==> config.mk <==
export PLATFORM = ihp-sg13g2
export DESIGN_NAME = mem_wb_pipe_reg_flat
export DESIGN_NICKNAME = d
export VERILOG_FILES = /design/src/rtl/mem_wb_pipe_reg_pkg.sv /design/src/rtl/mem_wb_pipe_reg_if.sv /design/src/rtl/mem_wb_pipe_reg_pipe_reg.sv /design/src/rtl/mem_wb_pipe_reg.sv /design/src/flat_wrapper.sv
export SDC_FILE = /design/constraint.sdc
export NUM_CORES = 1
export LEC_CHECK = 0
export BUFFER_PORTS_ARGS = -buffer_cell sg13g2_buf_2
export CAP_MARGIN = 10
export CELL_PAD_IN_SITES_DETAIL_PLACEMENT = 1
export CELL_PAD_IN_SITES_GLOBAL_PLACEMENT = 2
export CORE_ASPECT_RATIO = 1.75
export CORE_UTILIZATION = 34
export CTS_CLUSTER_SIZE = 7
export DETAILED_ROUTE_END_ITERATION = 8
export GPL_ROUTABILITY_DRIVEN = 0
export PLACE_DENSITY = 0.95
export SYNTH_ARGS = -nofsm -noshare
export SYNTH_HDL_FRONTEND = slang
export SYNTH_SLANG_ARGS = --single-unit
==> constraint.sdc <==
create_clock -name clk -period 2.2 [get_ports clk]
set_input_delay 0.44 -clock clk [delete_from_list [all_inputs] [get_ports clk]]
set_output_delay 0.44 -clock clk [all_outputs]
set_load 0.01 [all_outputs]
==> src/rtl/mem_wb_pipe_reg_pkg.sv <==
// Shared constants and W-stage payload layout for the MEM->WB pipeline register.
// The payload is packed MSB-first as {valid, rfwe, mtorfsel, aluout, dmrd, rtd}.
package mem_wb_pipe_reg_pkg;

  localparam int DW = 32;
  localparam int AW = 5;
  localparam logic [AW-1:0] REG_ZERO = '0;

  typedef struct packed {
    logic          valid;
    logic          rfwe;
    logic          mtorfsel;
    logic [DW-1:0] aluout;
    logic [DW-1:0] dmrd;
    logic [AW-1:0] rtd;
  } wb_payload_t;

  // Payload width for arbitrary datapath/address widths, in the layout above.
  function automatic int payload_w(input int dw, input int aw);
    return 3 + 2 * dw + aw;
  endfunction

endpackage

==> src/rtl/mem_wb_pipe_reg_if.sv <==
// M-stage inputs, EX-stage forward-compare addresses and W-stage outputs of the MEM->WB register.
// slave is the register's view; master is the driving pipeline's view.
interface mem_wb_pipe_reg_if #(
  parameter int DW    = 32,
  parameter int AW    = 5,
  parameter int CNT_W = 32
) ();

  logic             stall;
  logic             flush;
  logic             validM;
  logic             rfweM;
  logic             mtorfselM;
  logic [DW-1:0]    aluoutM;
  logic [DW-1:0]    dmrdM;
  logic [AW-1:0]    rtdM;
  logic [AW-1:0]    srcA_E;
  logic [AW-1:0]    srcB_E;

  logic             validW;
  logic             rfweW;
  logic             mtorfselW;
  logic [DW-1:0]    aluoutW;
  logic [DW-1:0]    dmrdW;
  logic [AW-1:0]    rtdW;
  logic [DW-1:0]    wbdataW;
  logic             fwdA_W;
  logic             fwdB_W;
  logic [CNT_W-1:0] retired;

  modport slave (
    input  stall, flush, validM, rfweM, mtorfselM, aluoutM, dmrdM, rtdM, srcA_E, srcB_E,
    output validW, rfweW, mtorfselW, aluoutW, dmrdW, rtdW, wbdataW, fwdA_W, fwdB_W, retired
  );

  modport master (
    output stall, flush, validM, rfweM, mtorfselM, aluoutM, dmrdM, rtdM, srcA_E, srcB_E,
    input  validW, rfweW, mtorfselW, aluoutW, dmrdW, rtdW, wbdataW, fwdA_W, fwdB_W, retired
  );

endinterface

==> src/rtl/mem_wb_pipe_reg_pipe_reg.sv <==
// Generic pipeline stage register with reset > flush > stall > load priority.
// On flush, bits set in CLR_MASK are cleared and all other bits hold.
module mem_wb_pipe_reg_pipe_reg #(
  parameter int           W        = 8,
  parameter logic [W-1:0] CLR_MASK = '0
) (
  input  logic         clk,
  input  logic         rst,
  input  logic         flush_i,
  input  logic         stall_i,
  input  logic [W-1:0] d_i,
  output logic [W-1:0] q_o
);

  logic [W-1:0] q_d;
  logic [W-1:0] q_q;

  // Next-state selection: bubble, hold or load.
  always_comb begin
    q_d = q_q;
    if (flush_i) begin
      q_d = q_q & ~CLR_MASK;
    end else if (stall_i) begin
      q_d = q_q;
    end else begin
      q_d = d_i;
    end
  end

  // State register with synchronous reset.
  always_ff @(posedge clk) begin
    if (rst) begin
      q_q <= '0;
    end else begin
      q_q <= q_d;
    end
  end

  assign q_o = q_q;

endmodule

==> src/rtl/mem_wb_pipe_reg.sv <==
// MEM->WB pipeline register with valid/stall/flush, zero-register write suppression,
// write-back data mux, W-stage forwarding match flags and a retired-instruction counter.
module mem_wb_pipe_reg #(
  parameter int DW        = 32,
  parameter int AW        = 5,
  parameter int CNT_W     = 32,
  parameter int ZERO_SUPP = 1
) (
  input  logic                  clk,
  input  logic                  rst,
  mem_wb_pipe_reg_if.slave      bus
);

  import mem_wb_pipe_reg_pkg::*;

  localparam int            PW       = payload_w(DW, AW);
  localparam logic [PW-1:0] CLR_MASK = {2'b11, {(PW - 2){1'b0}}};

  logic             zero_dst_s;
  logic             rfwe_m_s;
  logic [PW-1:0]    payload_d;
  logic [PW-1:0]    payload_q;
  logic [CNT_W-1:0] retired_d;
  logic [CNT_W-1:0] retired_q;
  logic             load_s;

  // Write-enable qualification: bubbles never write, r0 writes optionally dropped.
  always_comb begin
    zero_dst_s = (ZERO_SUPP != 0) && (bus.rtdM == {AW{1'b0}});
    rfwe_m_s   = bus.rfweM & bus.validM & ~zero_dst_s;
  end

  assign payload_d = {bus.validM, rfwe_m_s, bus.mtorfselM, bus.aluoutM, bus.dmrdM, bus.rtdM};

  mem_wb_pipe_reg_pipe_reg #(
    .W        (PW),
    .CLR_MASK (CLR_MASK)
  ) u_payload (
    .clk     (clk),
    .rst     (rst),
    .flush_i (bus.flush),
    .stall_i (bus.stall),
    .d_i     (payload_d),
    .q_o     (payload_q)
  );

  assign {bus.validW, bus.rfweW, bus.mtorfselW, bus.aluoutW, bus.dmrdW, bus.rtdW} = payload_q;

  assign load_s = ~bus.flush & ~bus.stall;

  // Retired count advances only when a real instruction is loaded into W; wraps freely.
  always_comb begin
    retired_d = retired_q;
    if (load_s && bus.validM) begin
      retired_d = retired_q + {{(CNT_W - 1){1'b0}}, 1'b1};
    end else begin
      retired_d = retired_q;
    end
  end

  // Retired counter register.
  always_ff @(posedge clk) begin
    if (rst) begin
      retired_q <= '0;
    end else begin
      retired_q <= retired_d;
    end
  end

  assign bus.retired = retired_q;

  // Write-back mux and forward matches; register 0 is never forwarded.
  always_comb begin
    if (bus.mtorfselW) begin
      bus.wbdataW = bus.dmrdW;
    end else begin
      bus.wbdataW = bus.aluoutW;
    end
    bus.fwdA_W = bus.rfweW && (bus.rtdW == bus.srcA_E) && (bus.srcA_E != {AW{1'b0}});
    bus.fwdB_W = bus.rfweW && (bus.rtdW == bus.srcB_E) && (bus.srcB_E != {AW{1'b0}});
  end

endmodule
==> src/flat_wrapper.sv <==
// flat-port wrapper written by rule: the top's interface ports become plain ports
module mem_wb_pipe_reg_flat import mem_wb_pipe_reg_pkg::*;
#(
  parameter int DW        = 32,
  parameter int AW        = 5,
  parameter int CNT_W     = 32,
  parameter int ZERO_SUPP = 1
)
  (clk, rst, bus_stall, bus_flush, bus_validM, bus_rfweM, bus_mtorfselM, bus_aluoutM, bus_dmrdM, bus_rtdM, bus_srcA_E, bus_srcB_E, bus_validW, bus_rfweW, bus_mtorfselW, bus_aluoutW, bus_dmrdW, bus_rtdW, bus_wbdataW, bus_fwdA_W, bus_fwdB_W, bus_retired);
  mem_wb_pipe_reg_if #(.DW(DW), .AW(AW), .CNT_W(CNT_W)) bus_i ();
  input  logic clk;
  input  logic rst;
  input wire logic [$bits(bus_i.stall)-1:0] bus_stall;
  input wire logic [$bits(bus_i.flush)-1:0] bus_flush;
  input wire logic [$bits(bus_i.validM)-1:0] bus_validM;
  input wire logic [$bits(bus_i.rfweM)-1:0] bus_rfweM;
  input wire logic [$bits(bus_i.mtorfselM)-1:0] bus_mtorfselM;
  input wire logic [$bits(bus_i.aluoutM)-1:0] bus_aluoutM;
  input wire logic [$bits(bus_i.dmrdM)-1:0] bus_dmrdM;
  input wire logic [$bits(bus_i.rtdM)-1:0] bus_rtdM;
  input wire logic [$bits(bus_i.srcA_E)-1:0] bus_srcA_E;
  input wire logic [$bits(bus_i.srcB_E)-1:0] bus_srcB_E;
  output wire logic [$bits(bus_i.validW)-1:0] bus_validW;
  output wire logic [$bits(bus_i.rfweW)-1:0] bus_rfweW;
  output wire logic [$bits(bus_i.mtorfselW)-1:0] bus_mtorfselW;
  output wire logic [$bits(bus_i.aluoutW)-1:0] bus_aluoutW;
  output wire logic [$bits(bus_i.dmrdW)-1:0] bus_dmrdW;
  output wire logic [$bits(bus_i.rtdW)-1:0] bus_rtdW;
  output wire logic [$bits(bus_i.wbdataW)-1:0] bus_wbdataW;
  output wire logic [$bits(bus_i.fwdA_W)-1:0] bus_fwdA_W;
  output wire logic [$bits(bus_i.fwdB_W)-1:0] bus_fwdB_W;
  output wire logic [$bits(bus_i.retired)-1:0] bus_retired;
  assign bus_i.stall = bus_stall;
  assign bus_i.flush = bus_flush;
  assign bus_i.validM = bus_validM;
  assign bus_i.rfweM = bus_rfweM;
  assign bus_i.mtorfselM = bus_mtorfselM;
  assign bus_i.aluoutM = bus_aluoutM;
  assign bus_i.dmrdM = bus_dmrdM;
  assign bus_i.rtdM = bus_rtdM;
  assign bus_i.srcA_E = bus_srcA_E;
  assign bus_i.srcB_E = bus_srcB_E;
  assign bus_validW = bus_i.validW;
  assign bus_rfweW = bus_i.rfweW;
  assign bus_mtorfselW = bus_i.mtorfselW;
  assign bus_aluoutW = bus_i.aluoutW;
  assign bus_dmrdW = bus_i.dmrdW;
  assign bus_rtdW = bus_i.rtdW;
  assign bus_wbdataW = bus_i.wbdataW;
  assign bus_fwdA_W = bus_i.fwdA_W;
  assign bus_fwdB_W = bus_i.fwdB_W;
  assign bus_retired = bus_i.retired;
  mem_wb_pipe_reg #(.DW(DW), .AW(AW), .CNT_W(CNT_W), .ZERO_SUPP(ZERO_SUPP)) u_core (.clk(clk), .rst(rst), .bus(bus_i));
endmodule
==> key figures, run 1 <==
Outcome
  – Outcome: finished, violations left
  – Failing checks: max-fanout violations

Timing
  – Hold WS: ~0.3 ns
  – Final Hold Violating Endpoints: 0
  – Final Skew: 0.003041 ns
  – Worst-Margin Slew: 0.4507 ns
  – Tmin final: between 1.5 and 2 ns
  – RSZ-0062 raised after global routing: false
  – Slew Viols, Final: 0
  – Final Setup Violations: 0
  – Max-Slew Margin vs Limit: 82.02%
  – Fin crit share: 77.35%
  – Max-fanout violation count: 1
  – Fmax: 587.7 MHz
  – Worst Slack Setup Final: between 0.4 and 0.5 ns
  – Fin Setup TNS: 0 ns

Final layout
  – Layout Cell Area excl Fill: between 10,000 and 15,000 µm²
  – # diodes: 0
  – Most frequent cells in the layout: buf_2 (229), nand2_1 (147), dfrbpq_1 (104), tiehi (104), a21oi_1 (74)
  – Share of layout cells above drive strength 1: between 20% and 30%
  – NumNets Final: 977
  – Final cell count without fillers: 897
  – Most common cell after layout, fill and taps aside: buf_2
  – Layout Utilization: 48.16%
  – Area Overhead vs Synth: 39.88%
  – # fillers: 1,933

Worst setup path
  – Setup crit start kind: register
  – Critical path class: reg -> out
  – Worst r2r path cells: 6
  – Crit-path most repeated cell: buf_1
  – Critical Path Sink Type: output pin
  – Critical Path RT: 1.76 ns
  – Crit-path leading delay family: buffers and inverters
  – CP Max Fanout: 8
  – CP max-delay cell: buf_1
  – Critical Path, Cell by Cell: buf_1, buf_1, mux2_1, buf_2
  – Worst path buffer plus inverter count: 3
  – Critical path depth: 4
  – Critical path arrival: 1.26 ns
  – Crit path largest cell delay: 0.26 ns

Global route
  – Total GRT Usage: 8.205%
  – Initial antenna violation count: 0
  – Largest net degree at the start of global routing: 17
  – Vias in the first global route: 4,967
  – First-pass GRT wire length: 37,070 µm
  – Gr ovfl total: 0

Place
  – HPWL after DPL: 20,140 µm
  – DP Worst Slack: 0.4591 ns
  – Port bufs: about 220
  – Placed cell area: 12,060 µm²
  – Dpl cells: 872

Clock tree
  – Worst skew pair latency: 0.30 ns
  – CTS tree: built
  – CTS max path bufs: 2
  – Clock root buffer: buf_8
  – H-tree levels: 4
  – # clock sinks: 104
  – CTS clk-pin slew, worst paths: about 0.030 ns
  – CTS Buf Count: 17
  – CTS resizes: 0
  – Number of hold buffers added after CTS: 0
  – Post-CTS Setup Repair Bufs: 0

Power
  – Pint: around 3.9 mW
  – Power, Total: 4.649 mW
  – Sequential Power Share: between 50% and 60%
  – Net Switching: between 700 and 800 µW
  – Worst VDD drop: 0.02287 V
  – Switching Share: 16.71%
  – Combinational share of power: 6.6%
  – Clock Power Share: 36.1%
  – Power per cell area: 361.8 nW/µm²
  – LEAKAGE: 845.0 nW

Synth
  – Syn Std Cell Area: 9186 µm²
  – Synth Flop Type: dfrbpq_1
  – Post-synthesis cell type count: 28
  – Post-synthesis sequential area ratio: between 50 and 60%
  – Syn Inst Count: approximately 530
  – Synth Warn #: 1
  – #FFs+latches synth: approximately 100
  – Syn_area_per_cell: 17.30 µm²

Drt
  – DRC violations left: 0
  – Drt wl/cell: 26.90 µm
  – Drt via density: 5.000
  – DRT Pass-1 Iters: 4
  – DR vias: about 4,500
  – WL final: 24,130 µm
  – Drt initial violations: 162
  – Routed Antenna Nets: 0

Die
  – Core ar.: roughly 27,000 µm²
  – Row count: 57
  – Tap cells: 0
  – Total die area: 40,200 µm²
  – Die Span Y: about 250 µm
  – Starting Density: 34.43%
  – Ports: 224
  – Die W: around 160 µm

Worst hold path
  – HP Class: in -> reg
  – WHS Path Cells: 2

Job
  – Max-Cap Viols: 0
power groups by stage:
| stage | Combinational, mW | Sequential, mW | Clock [mW] |
|---|---|---|---|
| finish | 0.306 | 2.66 | 1.68 |
| global route | 0.342 | 2.67 | 1.80 |
| CTS | 0.308 | 2.66 | 1.72 |
| detailed placement | 0.307 | 2.69 | 0 |
| global placement | 0.303 | 2.69 | 0 |
| floorplan | 0.136 | 2.69 | 0 |
registers in the layout (all words and copies together), names as in the netlist:
signal,cells
u_core.bus.retired,32
u_core.u_payload.q_o,72
worst register-to-register path, stage delays in order (launching register included):
cell	delay [ns]
dfrbpq_1	0.23
nand4_1	0.19
nor3_1	0.42
buf_2	0.23
nand3_1	0.21
or3_1	0.20
a21oi_2	0.06
kinds of logic (layout without fill, tap and decap cells):
family	Yosys count	after routing	synth area share (%)
simple gates	239	239	20.96
buf+inv	39	302	3.397
other cells	1	104	0.07900
compound gates	78	78	7.782
mux	32	32	6.320
flops	104	104	55.46
xor+xnor	38	38	6.004
routing by layer:
metal	vias to the layer above	routed length [µm]	GRT usage (%)
Metal5	-	0	0
Metal4	0	138	0
Metal3	16	10510	12.43
Metal2	1997	13480	21.42
Metal1	2472	-	-
area by class of cell:
cell class / instances / area (µm²) / share of cell area (%)
inverter: 3 / 16.33 / 0.1271
tie: 104 / 754.8 / 5.874
multi-input combinational: 387 / 3772 / 29.36
clock inverter: 8 / 43.55 / 0.3389
sequential: 104 / 5095 / 39.65
timing repair buffer: 274 / 2419 / 18.82
clock buffer: 17 / 749.3 / 5.832
cells in the mapped netlist, drive strengths merged (3+ instances only):
cell	number	area, µm²
nand2	147	1067
dfrbpq	104	5095
a21oi	75	685.8
buf	36	295.7
nor2	35	254.0
mux2	32	580.6
xor2	32	464.5
nand4	14	152.4
nand3	13	117.9
and2	7	63.50
nor3	6	54.43
nor4	6	87.09
xnor2	6	87.09
and3	4	50.80
inv	3	16.33
nand2b	3	32.66
final timing paths:
kind	end	slack, ns	startpoint
setup / recovery	bus_wbdataW[26]	0.50	u_core.u_payload.q_o[69]
hold / removal	u_core.u_payload.q_o[71]	0.31	bus_flush
setup reg to reg	u_core.bus.retired[26]	0.53	u_core.bus.retired[11]
hold reg to reg	u_core.u_payload.q_o[37]	0.31	u_core.u_payload.q_o[37]
No activity file was read; power rests on OpenSTA's default activity.
==> run 2: changes to the inputs <==
Settings changed: CORE_UTILIZATION 34 to 31, PLACE_DENSITY 0.95 to 0.89.
Clock period 2.2 ns to 1.6 ns, I/O delays scaled along.
==> run 2 against run 1 <==
Effect of this change:
- cell count is 1.0% higher
- critical path depth up 2
- register-to-register slack worse by 0.32 ns
- flip-flop and latch count unchanged
- largest power group unchanged
- utilization is 3.2 points lower
- the flow still finishes with violations (max-fanout violations)
- clock power is 37% higher
- largest cell class unchanged
==> key figures, run 2 (synthesis gave the netlist of run 1 again) <==
Worst setup path
  – Critical Path RT: 1.28 ns
  – Setup crit start kind: register
  – Critical path class: reg -> out
  – Crit path largest cell delay: 0.23 ns
  – Critical path arrival: 1.15 ns
  – CP max-delay cell: dfrbpq_2
  – CP Max Fanout: 5
  – Crit-path leading delay family: simple AND/OR/NAND/NOR gates
  – Critical Path Sink Type: output pin
  – Critical Path, Cell by Cell: nor4_2, nor3_1, a21oi_1, nor4_1, and3_1, buf_2
  – Worst path buffer plus inverter count: 1

Power
  – Switching Share: between 10% and 20%
  – Power, Total: roughly 6.4 mW
  – Pint: 5.333 mW
  – Net Switching: 1.075 mW
  – Worst VDD drop: 0.006714 V
  – Sequential Power Share: between 50% and 60%
  – LEAKAGE: 983.1 nW
  – Power per cell area: 493.5 nW/µm²
  – Clock Power Share: 36.0%
  – Combinational share of power: 6.8%

Global route
  – Total GRT Usage: 7.819%
  – Vias in the first global route: 4,982
  – Metal3 Use GR: approximately 11%
  – Largest net degree at the start of global routing: 17
  – Gr ovfl total: 0
  – First-pass GRT wire length: 37,430 µm
  – Global-route Metal2 utilization: 21.07%
  – GR Util Metal4: 0%
  – Initial antenna violation count: 0
  – Grt peak-use layer: Metal2

Timing
  – Final Hold Violating Endpoints: 0
  – Fmax: 679.2 MHz
  – Tmin final: about 1.5 ns
  – Fin Setup TNS: 0 ns
  – Max-fanout violation count: 1
  – Worst-Margin Slew: between 0.2 and 0.3 ns
  – Max-Slew Margin vs Limit: 89.41%
  – Fin crit share: between 90% and 100%
  – Hold WS: 0.1814 ns
  – Final Skew: 0.003568 ns
  – RSZ-0062 raised after global routing: false
  – Final Setup Violations: 0
  – Slew Viols, Final: 0
  – Worst Slack Setup Final: 0.1277 ns

Final layout
  – Layout Cell Area excl Fill: roughly 13,000 µm²
  – Most frequent cells in the layout: buf_2 (233), nand2_1 (147), tiehi (104)
  – # diodes: 0
  – NumNets Final: approximately 990
  – Layout Utilization: between 40% and 50%
  – Most common cell after layout, fill and taps aside: buf_2
  – Max FFs per register: 72
  – Share of layout cells above drive strength 1: 29.25%
  – Area Overhead vs Synth: 41.38%
  – Final cell count without fillers: 906

Die
  – Tap cells: 0
  – Total die area: 43,380 µm²
  – Row count: just under 60
  – Ports: 224
  – Starting Density: about a third
  – Die W: 165.1 µm
  – Die Span Y: 262.7 µm
  – Core ar.: 28,900 µm²

Drt
  – DR vias: between 4,000 and 5,000
  – Routed Antenna Nets: 0
  – DRC violations left: 0
  – Drt wl/cell: 27.99 µm
  – Drt via density: 5.083
  – Drt initial violations: about 220
  – WL final: 25,360 µm
  – DRT Pass-1 Iters: 4

Job
  – Max-Cap Viols: 0

Clock tree
  – Post-CTS Setup Repair Bufs: 0
  – Worst skew pair latency: 0.30 ns
  – CTS max path bufs: 2
  – H-tree levels: 4
  – CTS Buf Count: 17
  – # clock sinks: about 100
  – CTS tree: built
  – Clock root buffer: buf_8
  – CTS clk-pin slew, worst paths: about 0.03 ns

Place
  – DP Worst Slack: 0.1438 ns
  – Dpl cells: between 800 and 900
  – Placed cell area: 12,160 µm²
  – HPWL after DPL: 21,270 µm
  – Port bufs: 223

Outcome
  – Outcome: finished, violations left
  – Failing checks: max-fanout violations

Worst hold path
  – HP Class: in -> reg
==> run 2: cell count changes in the layout (fill, tap and decap cells not counted), moves of 3 or more <==
cell	change
buf_2	+4
dfrbpq_2	+5
dfrbpq_1	-5
buf_1	+4
buf_8	+3
==> run 2: path summary, 6_finish.rpt <==
| kind | startpoint | to | slack, ns | depth (start not counted) |
|---|---|---|---|---|
| max | u_core.u_payload.q_o[2] | bus_fwdA_W | 0.13 | 6 |
| min | bus_flush | u_core.u_payload.q_o[71] | 0.18 | 2 |
| max reg2reg | u_core.bus.retired[2] | u_core.bus.retired[12] | 0.21 | 6 |
| min reg2reg | u_core.u_payload.q_o[24] | u_core.u_payload.q_o[24] | 0.31 | 2 |
==> run 2: power groups by stage <==
stage                     Sequential (mW)  Clock, mW  Combinational, mW
final                                3.67       2.31              0.434
after global routing                 3.67       2.47              0.482
after CTS                            3.66       2.38              0.435
after detailed placement             3.70          0              0.434
after global placement               3.69          0              0.426
after floorplan                      3.69          0              0.187
==> run 2: routing by layer <==
metal	wire, µm	part of all wire, %
Metal5	0	0
Metal3	10240	40
Metal4	122	0.48
Metal2	15000	59
==> run 2: final cells by class <==
type                            count  area (µm²)
Clock buffer                       17       749.3
Clock inverter                      8       43.55
Fill cell                        2079       15920
Inverter                            3       16.33
Multi-Input combinational cell    387        3794
Sequential cell                   104        5104
Tie cell                          104       754.8
Timing Repair Buffer              283        2526
==> run 2: worst register-to-register path, delay by kind of cell, from the launching register on <==
| family | cells | stage delay [ns] |
|---|---|---|
| simple gates | 4 | 0.69 |
| buf+inv | 1 | 0.22 |
| flops | 1 | 0.23 |
| xor+xnor | 1 | 0.13 |
==> run 2: timing repair <==
action,CTS,global route
resized for setup,0,7
setup endpoints to repair,0,10
hold buffers,0,0
==> run 3: changes to the inputs <==
Settings changed: CORE_UTILIZATION 31 to 28, PLACE_DENSITY 0.89 to 0.85.
Clock period 1.6 ns to 1.3 ns, I/O delays scaled along.
==> run 3 against run 2 <==
Effect of this change:
- the run ends with max-fanout violations, negative setup slack unresolved
- combinational power up 33%
- flip-flop and latch count is the same
- wire length rose by 2.5%
- sequential power is 23% higher
- register-to-register slack lost 0.11 ns
==> key figures, run 3 (synthesis gave the netlist of run 1 again) <==
Final layout
  – Layout Cell Area excl Fill: 13,470 µm²
  – Most frequent cells in the layout: buf_2 (236), nand2_1 (147), tiehi (104)
  – NumNets Final: 1,018
  – # diodes: 0
  – Most common cell after layout, fill and taps aside: buf_2
  – Max FFs per register: 72
  – Area Overhead vs Synth: 46.59%
  – Share of layout cells above drive strength 1: 30.70%
  – Final cell count without fillers: 938

Global route
  – Largest net degree at the start of global routing: 17
  – Total GRT Usage: 7.369%
  – First-pass GRT wire length: around 39,000 µm
  – Initial antenna violation count: 0
  – Vias in the first global route: ~5,200
  – Gr ovfl total: 0

Power
  – Power, Total: slightly below 8 mW
  – LEAKAGE: 1185 nW
  – Worst VDD drop: 0.03824 V
  – Power per cell area: a little under 600 nW/µm²

Die
  – Core ar.: approximately 32,000 µm²
  – Tap cells: 0
  – Die W: 171.9 µm
  – Total die area: about 47,000 µm²
  – Die Span Y: 274.6 µm
  – Ports: 224
  – Starting Density: 28.30%
  – Row count: 63

Timing
  – Final Setup Violations: 2
  – Max-Slew Margin vs Limit: 92.42%
  – Worst-Margin Slew: ~0.19 ns
  – Final Skew: 0.002803 ns
  – Tmin final: 1.342 ns
  – Fin crit share: 103.2%
  – Max-fanout violation count: 1
  – Final Hold Violating Endpoints: 0
  – Fmax: 745.3 MHz
  – Hold WS: 0.1350 ns
  – Worst Slack Setup Final: -0.04179 ns
  – Slew Viols, Final: 0
  – RSZ-0062 raised after global routing: true

Worst setup path
  – Setup crit start kind: register
  – Critical Path Start: u_core.u_payload.q_o[3]
  – Critical Path RT: 1.04 ns
  – Critical path arrival: 1.08 ns
  – Worst reg2reg path startpoint: u_core.bus.retired[1]
  – Critical Path Sink Type: output pin
  – Worst r2r path cells: 8
  – Critical path class: reg -> out
  – CP Max Fanout: 3

Outcome
  – Failing checks: max-fanout violations, negative setup slack
  – Outcome: finished, violations left

Clock tree
  – CTS max path bufs: 2
  – CTS clk-pin slew, worst paths: 0.03 ns
  – Clock root buffer: buf_8
  – Worst skew pair latency: 0.29 ns
  – # clock sinks: about 100
  – CTS Buf Count: 17
  – Number of hold buffers added after CTS: 0
  – H-tree levels: 4
  – CTS tree: built

Worst hold path
  – WHS Path Cells: 3
  – HP Class: in -> reg
  – Worst hold start: bus_aluoutM[13]

Place
  – Placed cell area: 12,500 µm²
  – Dpl cells: 906
  – DP Worst Slack: -0.1100 ns
  – Port bufs: 223
  – HPWL after DPL: 21,490 µm

Drt
  – Drt via density: a little over 5
  – DR vias: 4,745
  – Drt wl/cell: 27.71 µm
  – WL final: 25,990 µm
  – DRT Pass-1 Iters: 4
  – DRC violations left: 0
  – Routed Antenna Nets: 0
  – Drt initial violations: 216

Job
  – Max-Cap Viols: 0
## run 3: final cells by class
class,instances,area [µm²]
sequential,104,5106
timing repair buffer,315,2979
clock inverter,8,43.55
multi-input combinational,387,3817
clock buffer,17,749.3
fill,2319,19000
tie,104,754.8
inverter,3,16.33
## run 3: stage by stage
stage,util [%],setup TNS (ns)
finish,41.48,-0.05737
global route,41.48,-0.2115
CTS,41.26,-0.08756
detailed placement,38.50,-0.3354
global placement,38.45,0
floorplan,-,0
## run 3: critical path: stages, from the launching register on
cell and delay, ns:
dfrbpq_2 0.21, nor4_2 0.06, nor3_1 0.13, a21oi_2 0.06, nor4_2 0.09, and3_1 0.15, buf_2 0.09
## run 3: worst paths after layout
check                                                 to  slack, ns
worst max-delay path                          bus_fwdB_W      -0.04
worst min-delay path            u_core.u_payload.q_o[50]       0.13
worst max register to register    u_core.bus.retired[12]       0.10
worst min register to register  u_core.u_payload.q_o[37]       0.31
## run 3: where the power goes
group,internal [mW],total [mW],switching [mW]
Sequential,4.45,4.51,0.0525
Combinational,0.279,0.579,0.299
Clock,1.86,2.86,0.999
Total,6.59,7.94,1.35
## run 3: routing by layer
layer / routed length [µm] / global-route usage (%) / vias up
Metal4: 650 / 0.1475 / 0
Metal5: 0 / 0 / -
Metal3: 10130 / 10.15 / 61
Metal2: 15210 / 20.06 / 2132
Metal1: - / - / 2552
## run 3: repair_timing
item,in CTS,in global routing
cloned,0,0
resized for setup,15,6
endpoints found under the setup margin,29,17
setup buffers,4,3
pin swaps,8,3
